$ cat config.mk
export PLATFORM = asap7
export DESIGN_NAME = dma_reg_loader
export DESIGN_NICKNAME = d
export VERILOG_FILES = /design/src/rtl/dma_reg_loader.sv
export SDC_FILE = /design/constraint.sdc
export NUM_CORES = 1
export LEC_CHECK = 0
export CAP_MARGIN = 20
export CORE_ASPECT_RATIO = 1.1
export CORE_MARGIN = 2
export CORE_UTILIZATION = 34
export CORNER = TC
export CTS_CLUSTER_SIZE = 20
export DETAILED_ROUTE_END_ITERATION = 12
export DONT_BUFFER_PORTS = 1
export GPL_TIMING_DRIVEN = 0
export HOLD_SLACK_MARGIN = 12.0
export PLACE_DENSITY = 0.62
export SYNTH_ARGS = -nofsm -noshare
export SYNTH_HDL_FRONTEND = slang
export SYNTH_SLANG_ARGS = --single-unit
$ cat constraint.sdc
# times in ps, capacitances in fF
create_clock -name reg_clk -period 844 [get_ports reg_clk]
set_clock_uncertainty 20 [all_clocks]
set_input_delay 126.6 -clock reg_clk [delete_from_list [all_inputs] [get_ports reg_clk]]
set_output_delay 126.6 -clock reg_clk [all_outputs]
set_load 5 [all_outputs]
$ cat src/rtl/dma_reg_loader.sv
// dma_reg_loader: register-bus initiator for the dma block's 4-bit address /
// 8-bit data register port. A start pulse captures a full blit descriptor.
// The block then writes registers 0x0..0xA in ascending order and honours reg_wait.
// CTRL (0xA) is always written last because that write launches the transfer.
// When SKIP_UNCHANGED is set, data registers whose byte already matches the last
// committed value are left out, and leaving them out costs no cycles.
module dma_reg_loader #(
  parameter int SKIP_UNCHANGED = 1,
  parameter int WAIT_TIMEOUT   = 255
) (
  input  logic        reg_clk,
  input  logic        reg_rst_n,
  input  logic        start,
  input  logic [16:0] src_off,
  input  logic [16:0] dst_off,
  input  logic [7:0]  width,
  input  logic [8:0]  height,
  input  logic [7:0]  fill,
  input  logic [7:0]  ctrl,
  output logic [3:0]  reg_addr,
  output logic [7:0]  reg_data,
  output logic        reg_cs,
  output logic        reg_we,
  input  logic        reg_wait,
  output logic        busy,
  output logic        done,
  output logic        error
);

  // The counter only has to reach WAIT_TIMEOUT-1. The abort fires on the stall
  // that would take it to WAIT_TIMEOUT.
  localparam int             WCW        = (WAIT_TIMEOUT > 1) ? $clog2(WAIT_TIMEOUT) : 1;
  localparam logic [WCW-1:0] WAIT_LAST  = WCW'(WAIT_TIMEOUT - 1);
  localparam bit             TIMEOUT_EN = (WAIT_TIMEOUT != 0);
  localparam bit             SKIP_EN    = (SKIP_UNCHANGED != 0);
  localparam logic [3:0]     CTRL_ADDR  = 4'hA;

  typedef enum logic [0:0] {
    ST_IDLE  = 1'b0,
    ST_WRITE = 1'b1
  } state_t;

  state_t             state_r, state_s;
  logic [10:0][7:0]   desc_r;          // latched descriptor, one byte per register
  logic [9:0][7:0]    shadow_r;        // last committed values of regs 0x0-0x9
  logic               shadow_valid_r;
  logic [WCW-1:0]     wait_cnt_r, wait_cnt_s;

  logic [10:0][7:0]   in_bytes_s;      // descriptor inputs mapped to register bytes
  logic [10:0][7:0]   sel_bytes_s;     // byte source for the next-address search
  logic [9:0]         skip_s;
  logic [3:0]         search_from_s;
  logic [3:0]         next_addr_s;
  logic [7:0]         next_data_s;
  logic               found_s;

  logic [3:0]         addr_s;
  logic [7:0]         data_s;
  logic               cs_s;
  logic               busy_s;
  logic               done_s;
  logic               error_s;
  logic               latch_s;
  logic               commit_s;
  logic               invalidate_s;

  // Map descriptor fields onto the register byte layout of the dma port
  always_comb begin
    in_bytes_s     = '0;
    in_bytes_s[0]  = src_off[7:0];
    in_bytes_s[1]  = src_off[15:8];
    in_bytes_s[2]  = {7'b000_0000, src_off[16]};
    in_bytes_s[3]  = dst_off[7:0];
    in_bytes_s[4]  = dst_off[15:8];
    in_bytes_s[5]  = {7'b000_0000, dst_off[16]};
    in_bytes_s[6]  = width;
    in_bytes_s[7]  = height[7:0];
    in_bytes_s[8]  = {7'b000_0000, height[8]};
    in_bytes_s[9]  = fill;
    in_bytes_s[10] = ctrl;
  end

  // Pick the byte source and search origin: live inputs at launch, latched bytes mid-sequence
  always_comb begin
    sel_bytes_s   = desc_r;
    search_from_s = 4'h0;
    if (state_r == ST_IDLE) begin
      sel_bytes_s   = in_bytes_s;
      search_from_s = 4'h0;
    end else begin
      sel_bytes_s   = desc_r;
      search_from_s = reg_addr + 4'h1;
    end
  end

  // Flag data registers whose byte already matches the committed shadow
  always_comb begin
    skip_s = 10'b00_0000_0000;
    for (int i = 0; i < 10; i++) begin
      skip_s[i] = SKIP_EN && shadow_valid_r && (sel_bytes_s[i] == shadow_r[i]);
    end
  end

  // First non-skipped data register at or above the search origin, else CTRL
  always_comb begin
    next_addr_s = CTRL_ADDR;
    next_data_s = sel_bytes_s[10];
    found_s     = 1'b0;
    for (int i = 0; i < 10; i++) begin
      if (!found_s && (4'(i) >= search_from_s) && !skip_s[i]) begin
        found_s     = 1'b1;
        next_addr_s = 4'(i);
        next_data_s = sel_bytes_s[i];
      end else begin
        found_s     = found_s;
      end
    end
  end

  // Next-state and next-output logic of the IDLE/WRITE sequencer
  always_comb begin
    state_s      = state_r;
    addr_s       = reg_addr;
    data_s       = reg_data;
    cs_s         = reg_cs;
    busy_s       = busy;
    done_s       = 1'b0;
    error_s      = 1'b0;
    wait_cnt_s   = wait_cnt_r;
    latch_s      = 1'b0;
    commit_s     = 1'b0;
    invalidate_s = 1'b0;
    case (state_r)
      ST_IDLE: begin
        if (start) begin
          latch_s    = 1'b1;
          state_s    = ST_WRITE;
          addr_s     = next_addr_s;
          data_s     = next_data_s;
          cs_s       = 1'b1;
          busy_s     = 1'b1;
          wait_cnt_s = '0;
        end else begin
          cs_s       = 1'b0;
          busy_s     = 1'b0;
        end
      end
      ST_WRITE: begin
        if (!reg_wait) begin
          wait_cnt_s = '0;
          if (reg_addr == CTRL_ADDR) begin
            commit_s = 1'b1;
            state_s  = ST_IDLE;
            cs_s     = 1'b0;
            busy_s   = 1'b0;
            done_s   = 1'b1;
          end else begin
            addr_s   = next_addr_s;
            data_s   = next_data_s;
          end
        end else if (TIMEOUT_EN && (wait_cnt_r == WAIT_LAST)) begin
          invalidate_s = 1'b1;
          state_s      = ST_IDLE;
          cs_s         = 1'b0;
          busy_s       = 1'b0;
          error_s      = 1'b1;
          wait_cnt_s   = '0;
        end else begin
          wait_cnt_s   = wait_cnt_r + WCW'(1);
        end
      end
      default: begin
        state_s    = ST_IDLE;
        cs_s       = 1'b0;
        busy_s     = 1'b0;
        wait_cnt_s = '0;
      end
    endcase
  end

  // Sequencer state and registered bus/status outputs
  always_ff @(posedge reg_clk or negedge reg_rst_n) begin
    if (!reg_rst_n) begin
      state_r    <= ST_IDLE;
      reg_addr   <= 4'h0;
      reg_data   <= 8'h00;
      reg_cs     <= 1'b0;
      reg_we     <= 1'b0;
      busy       <= 1'b0;
      done       <= 1'b0;
      error      <= 1'b0;
      wait_cnt_r <= '0;
    end else begin
      state_r    <= state_s;
      reg_addr   <= addr_s;
      reg_data   <= data_s;
      reg_cs     <= cs_s;
      reg_we     <= cs_s;
      busy       <= busy_s;
      done       <= done_s;
      error      <= error_s;
      wait_cnt_r <= wait_cnt_s;
    end
  end

  // Descriptor capture at launch; shadow commit on CTRL accept, invalidation on abort
  always_ff @(posedge reg_clk or negedge reg_rst_n) begin
    if (!reg_rst_n) begin
      desc_r         <= '0;
      shadow_r       <= '0;
      shadow_valid_r <= 1'b0;
    end else begin
      if (latch_s) begin
        desc_r <= in_bytes_s;
      end
      if (commit_s) begin
        shadow_r       <= desc_r[9:0];
        shadow_valid_r <= 1'b1;
      end else if (invalidate_s) begin
        shadow_valid_r <= 1'b0;
      end
    end
  end

endmodule

==> summary.md, run 1 <==
| Metric | Value |
|---|---|
| Status | completed |
| First drt pass iteration count | 4 |
| Max Slew Vio Count | 0 |
| Vias in the first global route | 8,510 |
| Area contributors post-synth | DFFASRHQNx1 (41%), AO21x1 (9.5%), NOR2x1 (8.6%), AND2x2 (5.6%), AOI21x1 (5.5%) |
| Area of the multi-input gates | 73.6 um^2 |
| Congestion Overflow GR | 0 |
| LEAKAGE | 117 nW |
| Final net count | 1,209 |
| Largest net degree at the start of global routing | 150 |
| Post-DP HPWL | 2690 um |
| Row cnt | 77 |
| Area share of the largest cell type after synthesis | 0.415 |
| CTS root buffer | BUFx4 |
| Share of layout cells above drive strength 1 | 0.265 |
| Post-synthesis cell area | 138 um^2 |
| Max-Cap Viols | 0 |
| Core area | 397 um^2 |
| Peak VDD IR | 1.84 mV |
| Final std cells w/o fill | 1,305 |
| CTS H-Tree Depth | 4 |
| Most frequent cells after synthesis | DFFASRHQNx1 (151), AO21x1 (150), NOR2x1 (136) |
| Worst slew margin | 0.446 |
| CTS tree | done |
| Clock Latency Late Sink | 89 ps |
| Worst slew pin tran | 177 ps |
| Max Clk Rate | 1870 MHz |
| Fillers | 1,946 |
| Cells after DPL | 1,264 |
| Inserted Diodes | 0 |
| CTS Buf Count | 17 |
| Top FF cell, synth | DFFASRHQNx1 |
| Synth Area per Inst | 0.144 um^2 |
| Number of routed nets with antenna violations | 0 |
| Starting DRT DRC Count | 204 |
| WL/cell | 2.79 um |
| Via density | 7.57 |
| I/O pin count | 88 |
| Fraction of registers with async set or reset after synthesis | 1.00 |
| RSZ-0062 raised after global routing | no |
| Period minus WS final | 533 ps |
| Area Overhead vs Synth | 12.4% |
| Worst setup EP type | register |
| Post-route clock period utilization | 0.632 |
| Critical path peak fanout | 10 |
| Synth Instances | 960 |
| GRT Util Overall | 0.0745 |
| Register area share after synthesis | 0.415 |
| Clock transition at path regs | 17 ps |
| Final hold violation count | 0 |
| Post-Route Utilization | 0.390 |
| RePlAce Congestion | 0.574 |
| Worst-case clock buffer depth | 2 |
| Critical path class | register to register |
| First-pass GRT wire length | 5300 um |
| Port Buffers | 0 |
| Most frequent cell after synthesis | DFFASRHQNx1 |
| Register Area | 57.2 um^2 |
| # setup viols final | 0 |
| Die W | 23.2 um |
| Crit path DAT | 580 ps |
| Seq cells post-synth | 151 |
| Ys Warns | 1 |
| Die height | 25.1 um |
| Netlist cell types | 42 |
| CTS Sinks | 151 |
| Pwr Density | 6510 mW/mm^2 |
| Final wirelength | 3650 um |
| Setup TNS | 0 ps |
| # hold bufs at CTS | 2 |
| Vias after detailed routing | 9,880 |
| Effective utilization at floorplan | 0.347 |
| Cell taking the most area after synthesis | DFFASRHQNx1 |
| Critical path launch point type | register |
| Remaining DRCs | 0 |
| Setup Buffers After CTS | 0 |
| WP data required | 891 ps |
| Worst min path class | input port to async pin |
| Die area | 583 um^2 |
==> cell usage in the layout, fill, tap and decap left out, types with 4 or more instances in the layout <==
cell type,n
AOI22x1,7
OR2x2,13
OA211x2,14
INVx5,4
INVx1,27
BUFx10,16
OR4x1,5
AND3x1,28
AO21x1,150
TIEHIx1,151
DFFASRHQNx1,151
OR3x1,24
BUFx12f,5
OR5x1,5
NOR2x1,136
OAI21x1,10
OA31x2,5
NAND2x1,40
BUFx2,57
OA21x2,23
AND4x1,14
AOI211x1,6
AO32x1,6
AOI21x1,65
XNOR2x1,4
XNOR2x2,21
AND2x2,89
XOR2x2,27
==> sequential cells by signal, summed over array words and instances, names as in the netlist <==
register	flops
done	1
error	1
busy	1
wait_cnt_r	8
shadow_valid_r	1
state_r	1
reg_addr	4
shadow_r	59
reg_data	8
desc_r	67
==> cells by family after synthesis <==
kind of cell              Yosys count  synth area share
xor gates and xnor gates           52            0.0608
and+or+nand+nor                   363             0.238
buffers and inverters              90            0.0516
DFF                               151             0.415
AOI/OAI and AO/OA                 303             0.235
other                               1          0.000317
==> critical path, stage by stage, from the launching register on <==
cell and delay, ps:
DFFASRHQNx1 59, BUFx6f 25, BUFx4f 28, BUFx4f 33
BUFx2 42, AO21x1 37, XNOR2x2 40, OR4x1 39
OA31x2 28, OR2x2 25, NAND3x1 41, OA21x2 33
OA21x2 24, OA22x2 22
==> final timing paths <==
| path | from | end | slack [ps] | depth (start not counted) |
|---|---|---|---|---|
| worst min-delay path | reg_rst_n | desc_r[4] | 20 | 1 |
| worst min register to register | shadow_r[27] | shadow_r[27] | 39 | 1 |
| min in group reg_clk | ctrl[1] | desc_r[81] | 21 | 1 |
| worst max register to register | state_r | reg_data[3] | 311 | 13 |
| max in group asynchronous | reg_rst_n | shadow_r[60] | 657 | 2 |
| worst max-delay path | state_r | reg_data[3] | 311 | 13 |
==> layout make-up <==
| class | count | area share |
|---|---|---|
| plain buffers | 63 | 0.0382 |
| well taps | 154 | 0.0289 |
| inverters | 27 | 0.00761 |
| repair buffers | 9 | 0.00724 |
| clock buffers | 20 | 0.0244 |
| flip-flops and latches | 151 | 0.369 |
| clock inverters | 12 | 0.00752 |
| multi-input cells | 718 | 0.474 |
| tie cells | 151 | 0.0426 |
==> power by group <==
group          internal [mW]  switching, mW
combinational          0.242          0.248
clock                 0.0998         0.0933
sequential             0.272         0.0553
==> per-stage QoR <==
| step | hold slack [ps] | power, mW | cell area (um^2) | worst slack, ps |
|---|---|---|---|---|
| 2_1_floorplan | 38.1 | 0.749 | 145 | 349 |
| 4_1_cts | 12.5 | 1.01 | 154 | 317 |
| 3_5_place_dp | 40.0 | 0.812 | 149 | 319 |
| 5_1_grt | 12.0 | 1.04 | 155 | 297 |
| 6_report | 20.1 | 1.01 | 155 | 311 |
| 3_3_place_gp | 39.5 | 0.809 | 149 | 319 |
==> metal layers <==
layer	vias up	GRT usage	routed length, um
M1	3496	-	-
M2	5697	0.163	1340
M3	592	0.139	1710
M4	95	0.0295	366
M5	0	0.0372	236
M6	0	0	0
M7	-	0	0
Note: power is estimated with default switching activity, not from simulation.
==> run 2: changes to the inputs <==
==> constraint.sdc (replaced) <==
# times in ps, capacitances in fF
create_clock -name reg_clk -period 510 [get_ports reg_clk]
set_clock_uncertainty 20 [all_clocks]
set_input_delay 76.5 -clock reg_clk [delete_from_list [all_inputs] [get_ports reg_clk]]
set_output_delay 76.5 -clock reg_clk [all_outputs]
set_load 5 [all_outputs]
==> summary.md, run 2 (same netlist as run 1, synthesis figures left out) <==
| Metric | Value |
|---|---|
| Port Buffers | 0 (unchanged) |
| Combinational share of power | 0.521 (was 0.485) |
| Die height | 25.1 um (unchanged) |
| Peak VDD IR | 3.10 mV (was 1.84 mV) |
| Worst min path class | input port to async pin (unchanged) |
| Worst setup EP type | register (unchanged) |
| Largest register FFs | 67 (unchanged) |
| LEAKAGE | 140 nW (was 117 nW) |
| Status | completed (unchanged) |
| Flop pwr share | 0.301 (was 0.324) |
| Period minus WS final | 507 ps (was 533 ps) |
| Internal power | 1.11 mW (was 614 uW) |
| CTS tree | done (unchanged) |
| Row cnt | 77 (unchanged) |
| M2 global-route usage | 0.185 (was 0.163) |
| M3 Track Usage GR | 0.162 (was 0.139) |
| Pwr Density | 10,400 mW/mm^2 (was 6510 mW/mm^2) |
| Clock share of power | 0.178 (was 0.191) |
| Worst slew pin tran | 148 ps (was 177 ps) |
| Worst hold slack | 17.2 ps (was 20.1 ps) |
| Most frequent cells in the layout | BUFx2 (253), DFFASRHQNx1 (151), TIEHIx1 (151), AO21x1 (141), NOR2x1 (136) (was DFFASRHQNx1 (151), TIEHIx1 (151), AO21x1 (150), NOR2x1 (136), AND2x2 (89)) |
| Fin worst setup slack | 3.09 ps (was 311 ps) |
| Worst-case clock buffer depth | 2 (unchanged) |
| Inserted Diodes | 0 (unchanged) |
| Final hold violation count | 0 (unchanged) |
| Layer with the highest usage | M2 (unchanged) |
| Via density | 7.15 (was 7.57) |
| Final wirelength | 3950 um (was 3650 um) |
| Sw frac | 0.383 (was 0.393) |
| Critical path peak fanout | 8 (was 10) |
| Worst R2R Path Depth | 15 (was 13) |
| CTS root buffer | BUFx4 (unchanged) |
| Share of layout cells above drive strength 1 | 0.399 (was 0.265) |
| Register bank with the most flops | desc_r (unchanged) |
| Switch Pwr | 691 uW (was 397 uW) |
| Biggest regs | desc_r: 67 flops, shadow_r: 59 flops (unchanged) |
| Vias in the first global route | 9,626 (was 8,510) |
| I/O pin count | 88 (unchanged) |
| CTS H-Tree Depth | 4 (unchanged) |
| Max Clk Rate | 1970 MHz (was 1870 MHz) |
| Crit path DAT | 555 ps (was 580 ps) |
| Die area | 583 um^2 (unchanged) |
| CTS Buf Count | 17 (unchanged) |
| Largest net degree at the start of global routing | 152 (was 150) |
| Fillers | 2,041 (was 1,946) |
| Clock Latency Late Sink | 90 ps (was 89 ps) |
| First drt pass iteration count | 4 (unchanged) |
| Crit Reg-Reg Endpoint | reg_data[4] (was reg_data[3]) |
| Critical path class | register to register (unchanged) |
| Congestion Overflow GR | 0 (unchanged) |
| R2R Path Start | state_r (unchanged) |
| Post-DP HPWL | 2690 um (unchanged) |
| Effective utilization at floorplan | 0.347 (unchanged) |
| Placement Setup Slack | -14.4 ps (was 319 ps) |
| Leading cell type in the layout, fill and taps excluded | BUFx2 |
| Clock transition at path regs | 17 ps (about the same) |
| CTS Sinks | 151 (unchanged) |
| M4 Resource Use GR | 0.0199 (was 0.0295) |
| Area of the multi-input gates | 74.4 um^2 (was 73.6 um^2) |
| First-pass GRT wire length | 5740 um (was 5300 um) |
| # setup viols final | 0 (unchanged) |
| WP data required | 558 ps (was 891 ps) |
| RePlAce Congestion | 0.574 (unchanged) |
| Vias after detailed routing | 10,986 (was 9,880) |
| Core area | 397 um^2 (unchanged) |
| Starting DRT DRC Count | 158 (was 204) |
| Worst slew margin | 0.537 (was 0.446) |
| Critical path launch point type | register (unchanged) |
| Die W | 23.2 um (unchanged) |
| R2r setup slk | 3 ps (was 311 ps) |
| Number of routed nets with antenna violations | 0 (unchanged) |
| WL/cell | 2.57 um (was 2.79 um) |
| Area Overhead vs Synth | 26.2% (was 12.4%) |
| Post-route clock period utilization | 0.994 (was 0.632) |
| GRT Util Overall | 0.0800 (was 0.0745) |
| Final net count | 1,440 (was 1,209) |
| Register Area | 57.2 um^2 (unchanged) |
| RSZ-0062 raised after global routing | yes (was no) |
| Setup TNS | 0 ps (unchanged) |
| Max-Cap Viols | 0 (unchanged) |
| Remaining DRCs | 0 (unchanged) |
| Max Slew Vio Count | 0 (unchanged) |
-- run 2: changes by cell type in the layout (fill, tap and decap cells not counted), moves of 2 or more --
cell,delta
AO21x1,-9
AO21x2,+9
BUFx3,+24
AND3x1,-2
AND5x1,-2
BUFx6f,+7
AND5x2,+2
BUFx2,+196
-- run 2: per-layer routing --
metal / up-vias / wire length, um
M1: 3956 / -
M2: 6247 / 1480
M3: 692 / 1980
M4: 89 / 374
M5: 2 / 126
M6: 0 / 1
M7: - / 0
-- run 2: cell type report --
class,count,share of cell area
clock buffers,20,0.0218
clock inverters,12,0.00669
tie cells,151,0.0379
well taps,154,0.0258
multi-input cells,718,0.427
plain buffers,63,0.0358
repair buffers,240,0.110
flip-flops and latches,151,0.329
inverters,27,0.00678
-- run 2: worst max-delay path by stage --
stage	startpoint	endpoint	slack, ps	cells after the start
final	state_r	reg_data[4]	3	15
after global routing	state_r	reg_data[4]	-7	14
after floorplan	state_r	reg_data[0]	31	14
after detailed placement	state_r	reg_data[0]	-14	13
after CTS	state_r	reg_data[0]	-1	13
after global placement	state_r	reg_data[0]	-10	13
-- run 2: per-stage QoR --
step | total power, mW | utilization | cell area (um^2) | instances
global placement | 1.34 | 0.375 | 149 | 1264
CTS | 1.77 | 0.428 | 170 | 1511
global route | 1.86 | 0.438 | 174 | 1536
finish | 1.80 | 0.438 | 174 | 1536
floorplan | 1.24 | - | 145 | 1110
detailed placement | 1.34 | 0.375 | 149 | 1264
-- run 2: power groups by stage --
stage / Clock, mW / Sequential (mW) / Combinational (mW)
floorplan: 0 / 0.539 / 0.701
global placement: 0 / 0.548 / 0.790
detailed placement: 0 / 0.549 / 0.794
CTS: 0.323 / 0.542 / 0.905
global route: 0.334 / 0.549 / 0.976
finish: 0.320 / 0.543 / 0.940
-- run 2: worst max-delay path, cell delays in order, from the launching register on --
cell and delay (ps):
DFFASRHQNx1 61, BUFx6f 27, BUFx12f 23, BUFx12f 23
BUFx12f 20, AO21x2 27, AND2x2 21, OR5x1 52
OAI21x1 23, AND5x2 39, AND4x1 37, BUFx6f 23
BUFx6f 18, AND3x1 24, AO21x1 16, AO21x1 16
-- run 2: what timing repair did --
item / CTS / global route
gates cloned: 0 / 5
endpoints found under the setup margin: 6 / 59
hold buffers: 207 / 2
pin swaps: 6 / 16
hold endpoints to repair: 232 / 42
setup buffers: 8 / 16
==> run 3: changes to the inputs <==
==> constraint.sdc (replaced) <==
# times in ps, capacitances in fF
create_clock -name reg_clk -period 510 [get_ports reg_clk]
set_clock_uncertainty 20 [all_clocks]
set_input_delay 102 -clock reg_clk [delete_from_list [all_inputs] [get_ports reg_clk]]
set_output_delay 102 -clock reg_clk [all_outputs]
set_load 5 [all_outputs]
==> summary.md, run 3 (same netlist as run 1, synthesis figures left out) <==
| Metric | Value |
|---|---|
| Crit Reg-Reg Endpoint | reg_data[4] (unchanged) |
| First-pass GRT wire length | 5630 um (was 5740 um) |
| CTS Sinks | 151 (unchanged) |
| Leading cell type in the layout, fill and taps excluded | BUFx2 (unchanged) |
| Final net count | 1,366 (was 1,440) |
| R2r setup slk | 4 ps (was 3 ps) |
| Worst R2R Path Depth | 14 (was 15) |
| CTS Buf Count | 17 (unchanged) |
| Worst slew pin tran | 153 ps (was 148 ps) |
| Register bank with the most flops | desc_r (unchanged) |
| Final std cells w/o fill | 1,462 (was 1,536) |
| Post-DP HPWL | 2690 um (unchanged) |
| Max Slew Vio Count | 0 (unchanged) |
| Worst setup EP type | register (unchanged) |
| First drt pass iteration count | 3 (was 4) |
| Largest register FFs | 67 (unchanged) |
| CTS H-Tree Depth | 4 (unchanged) |
| RePlAce Congestion | 0.574 (unchanged) |
| Peak VDD IR | 3.10 mV (about the same) |
| Critical path class | register to register (unchanged) |
| Final wirelength | 3940 um (was 3950 um) |
| Die height | 25.1 um (unchanged) |
| Cells after DPL | 1,264 (unchanged) |
| Slowest stage delay, CP | 59 ps (was 61 ps) |
| Period minus WS final | 506 ps (was 507 ps) |
| Effective utilization at floorplan | 0.347 (unchanged) |
| Most frequent cells in the layout | BUFx2 (179), DFFASRHQNx1 (151), TIEHIx1 (151), AO21x1 (141), NOR2x1 (136) (was BUFx2 (253), DFFASRHQNx1 (151), TIEHIx1 (151), AO21x1 (141), NOR2x1 (136)) |
| Vias after detailed routing | 10,666 (was 10,986) |
| Fillers | 2,025 (was 2,041) |
| Clock Latency Late Sink | 89 ps (was 90 ps) |
| Worst-case clock buffer depth | 2 (unchanged) |
| Area Overhead vs Synth | 22.5% (was 26.2%) |
| Worst Setup EP | reg_data[4] (unchanged) |
| Starting DRT DRC Count | 165 (was 158) |
| Congestion Overflow GR | 0 (unchanged) |
| RSZ-0062 raised after global routing | yes (unchanged) |
| Worst slew margin | 0.523 (was 0.537) |
| Post-route clock period utilization | 0.991 (was 0.994) |
| Critical path peak fanout | 10 (was 8) |
| Area of the multi-input gates | 74.4 um^2 (unchanged) |
| Max-Cap Viols | 0 (unchanged) |
| # setup viols final | 0 (unchanged) |
| WL/cell | 2.69 um (was 2.57 um) |
| Number of routed nets with antenna violations | 0 (unchanged) |
| Port Buffers | 0 (unchanged) |
| Clock transition at path regs | 17 ps (about the same) |
| Crit. Startpoint | state_r (unchanged) |
| CTS root buffer | BUFx4 (unchanged) |
| Status | completed (unchanged) |
| Vias in the first global route | 9,239 (was 9,626) |
| Share of layout cells above drive strength 1 | 0.365 (was 0.399) |
| Max Clk Rate | 1980 MHz (was 1970 MHz) |
| CTS tree | done (unchanged) |
| GRT Util Overall | 0.0789 (was 0.0800) |
| Row cnt | 77 (unchanged) |
| Inserted Diodes | 0 (unchanged) |
| Biggest regs | desc_r: 67 flops, shadow_r: 59 flops (unchanged) |
| Largest net degree at the start of global routing | 152 (unchanged) |
| Placement Cell Area | 149 um^2 (unchanged) |
| Register Area | 57.2 um^2 (unchanged) |
| Die W | 23.2 um (unchanged) |
| Pwr Density | 10,600 mW/mm^2 (was 10,400 mW/mm^2) |
| Final instance area | 169 um^2 (was 174 um^2) |
| Setup TNS | 0 ps (unchanged) |
| R2R Path Start | state_r (unchanged) |
| Die area | 583 um^2 (unchanged) |
| Worst min path class | input port to register (was input port to async pin) |
| Final hold violation count | 0 (unchanged) |
| Critical-path cell list | BUFx6f -> BUFx4f -> NOR2x1 -> AO21x1 -> XOR2x2 -> AND4x1 -> AO21x2 -> AND5x2 -> AND4x1 -> BUFx6f -> BUFx6f -> AND3x1 -> AO21x1 -> AO21x1 (was BUFx6f -> BUFx12f -> BUFx12f -> BUFx12f -> AO21x2 -> AND2x2 -> OR5x1 -> OAI21x1 -> AND5x2 -> AND4x1 -> BUFx6f -> BUFx6f -> AND3x1 -> AO21x1 -> AO21x1) |
| Via density | 7.30 (was 7.15) |
| Crit path DAT | 553 ps (was 555 ps) |
| LEAKAGE | 135 nW (was 140 nW) |
| Critical path launch point type | register (unchanged) |
| I/O pin count | 88 (unchanged) |
| Remaining DRCs | 0 (unchanged) |
| Core area | 397 um^2 (unchanged) |
| Worst hold slack | 17.3 ps (was 17.2 ps) |
| Slowest stage cell, crit path | DFFASRHQNx1 (unchanged) |
| WP data required | 557 ps (was 558 ps) |
[run 3: routing by layer]
metal  vias to the layer above  GRT usage  routed length [um]
M7                           -          0                   0
M6                           0          0                   0
M5                           0     0.0259                 140
M4                          87     0.0215                 373
M3                         646      0.157                1960
M2                        6125      0.180                1460
M1                        3808          -                   -
[run 3: per-stage QoR]
step / utilization / power, mW / setup slack (ps)
after floorplan: - / 1.24 / 31.3
after global placement: 0.375 / 1.34 / -10.3
after detailed placement: 0.375 / 1.34 / -14.4
after CTS: 0.413 / 1.75 / -1.03
after global routing: 0.425 / 1.84 / -7.26
final: 0.425 / 1.79 / 4.34
[run 3: worst min path at each step]
stage	to	from	cells after the start
2_1_floorplan	shadow_r[10]	shadow_r[10]	1
3_3_place_gp	shadow_r[78]	shadow_r[78]	1
3_5_place_dp	shadow_r[34]	shadow_r[34]	1
4_1_cts	desc_r[58]	height[2]	2
5_1_grt	desc_r[73]	fill[1]	2
6_report	desc_r[73]	fill[1]	2
[run 3: report_power, final]
part	internal, mW	total, mW	switching [mW]
Combinational	0.483	0.922	0.439
Clock	0.165	0.321	0.156
Sequential	0.451	0.543	0.0920
Total	1.10	1.79	0.687
[run 3: critical path: cells and delay by family (launching register included)]
kind | cells | cell delay [ps]
DFF | 1 | 59
and+or+nand+nor | 5 | 164
AOI/OAI and AO/OA | 4 | 97
buffers and inverters | 4 | 98
xor gates and xnor gates | 1 | 36
[run 3: final cells by class]
class,instances,share of cell area
clock inverters,12,0.00690
well taps,154,0.0266
multi-input cells,718,0.440
flip-flops and latches,151,0.339
repair buffers,166,0.0813
plain buffers,63,0.0383
inverters,27,0.00699
clock buffers,20,0.0224
tie cells,151,0.0391
[run 3: timing repair]
action | in CTS | in global routing
endpoints found under the setup margin | 6 | 53
hold buffers | 126 | 9
setup buffers | 8 | 16
gates cloned | 0 | 5
pin swaps | 6 | 16
hold endpoints to repair | 226 | 13
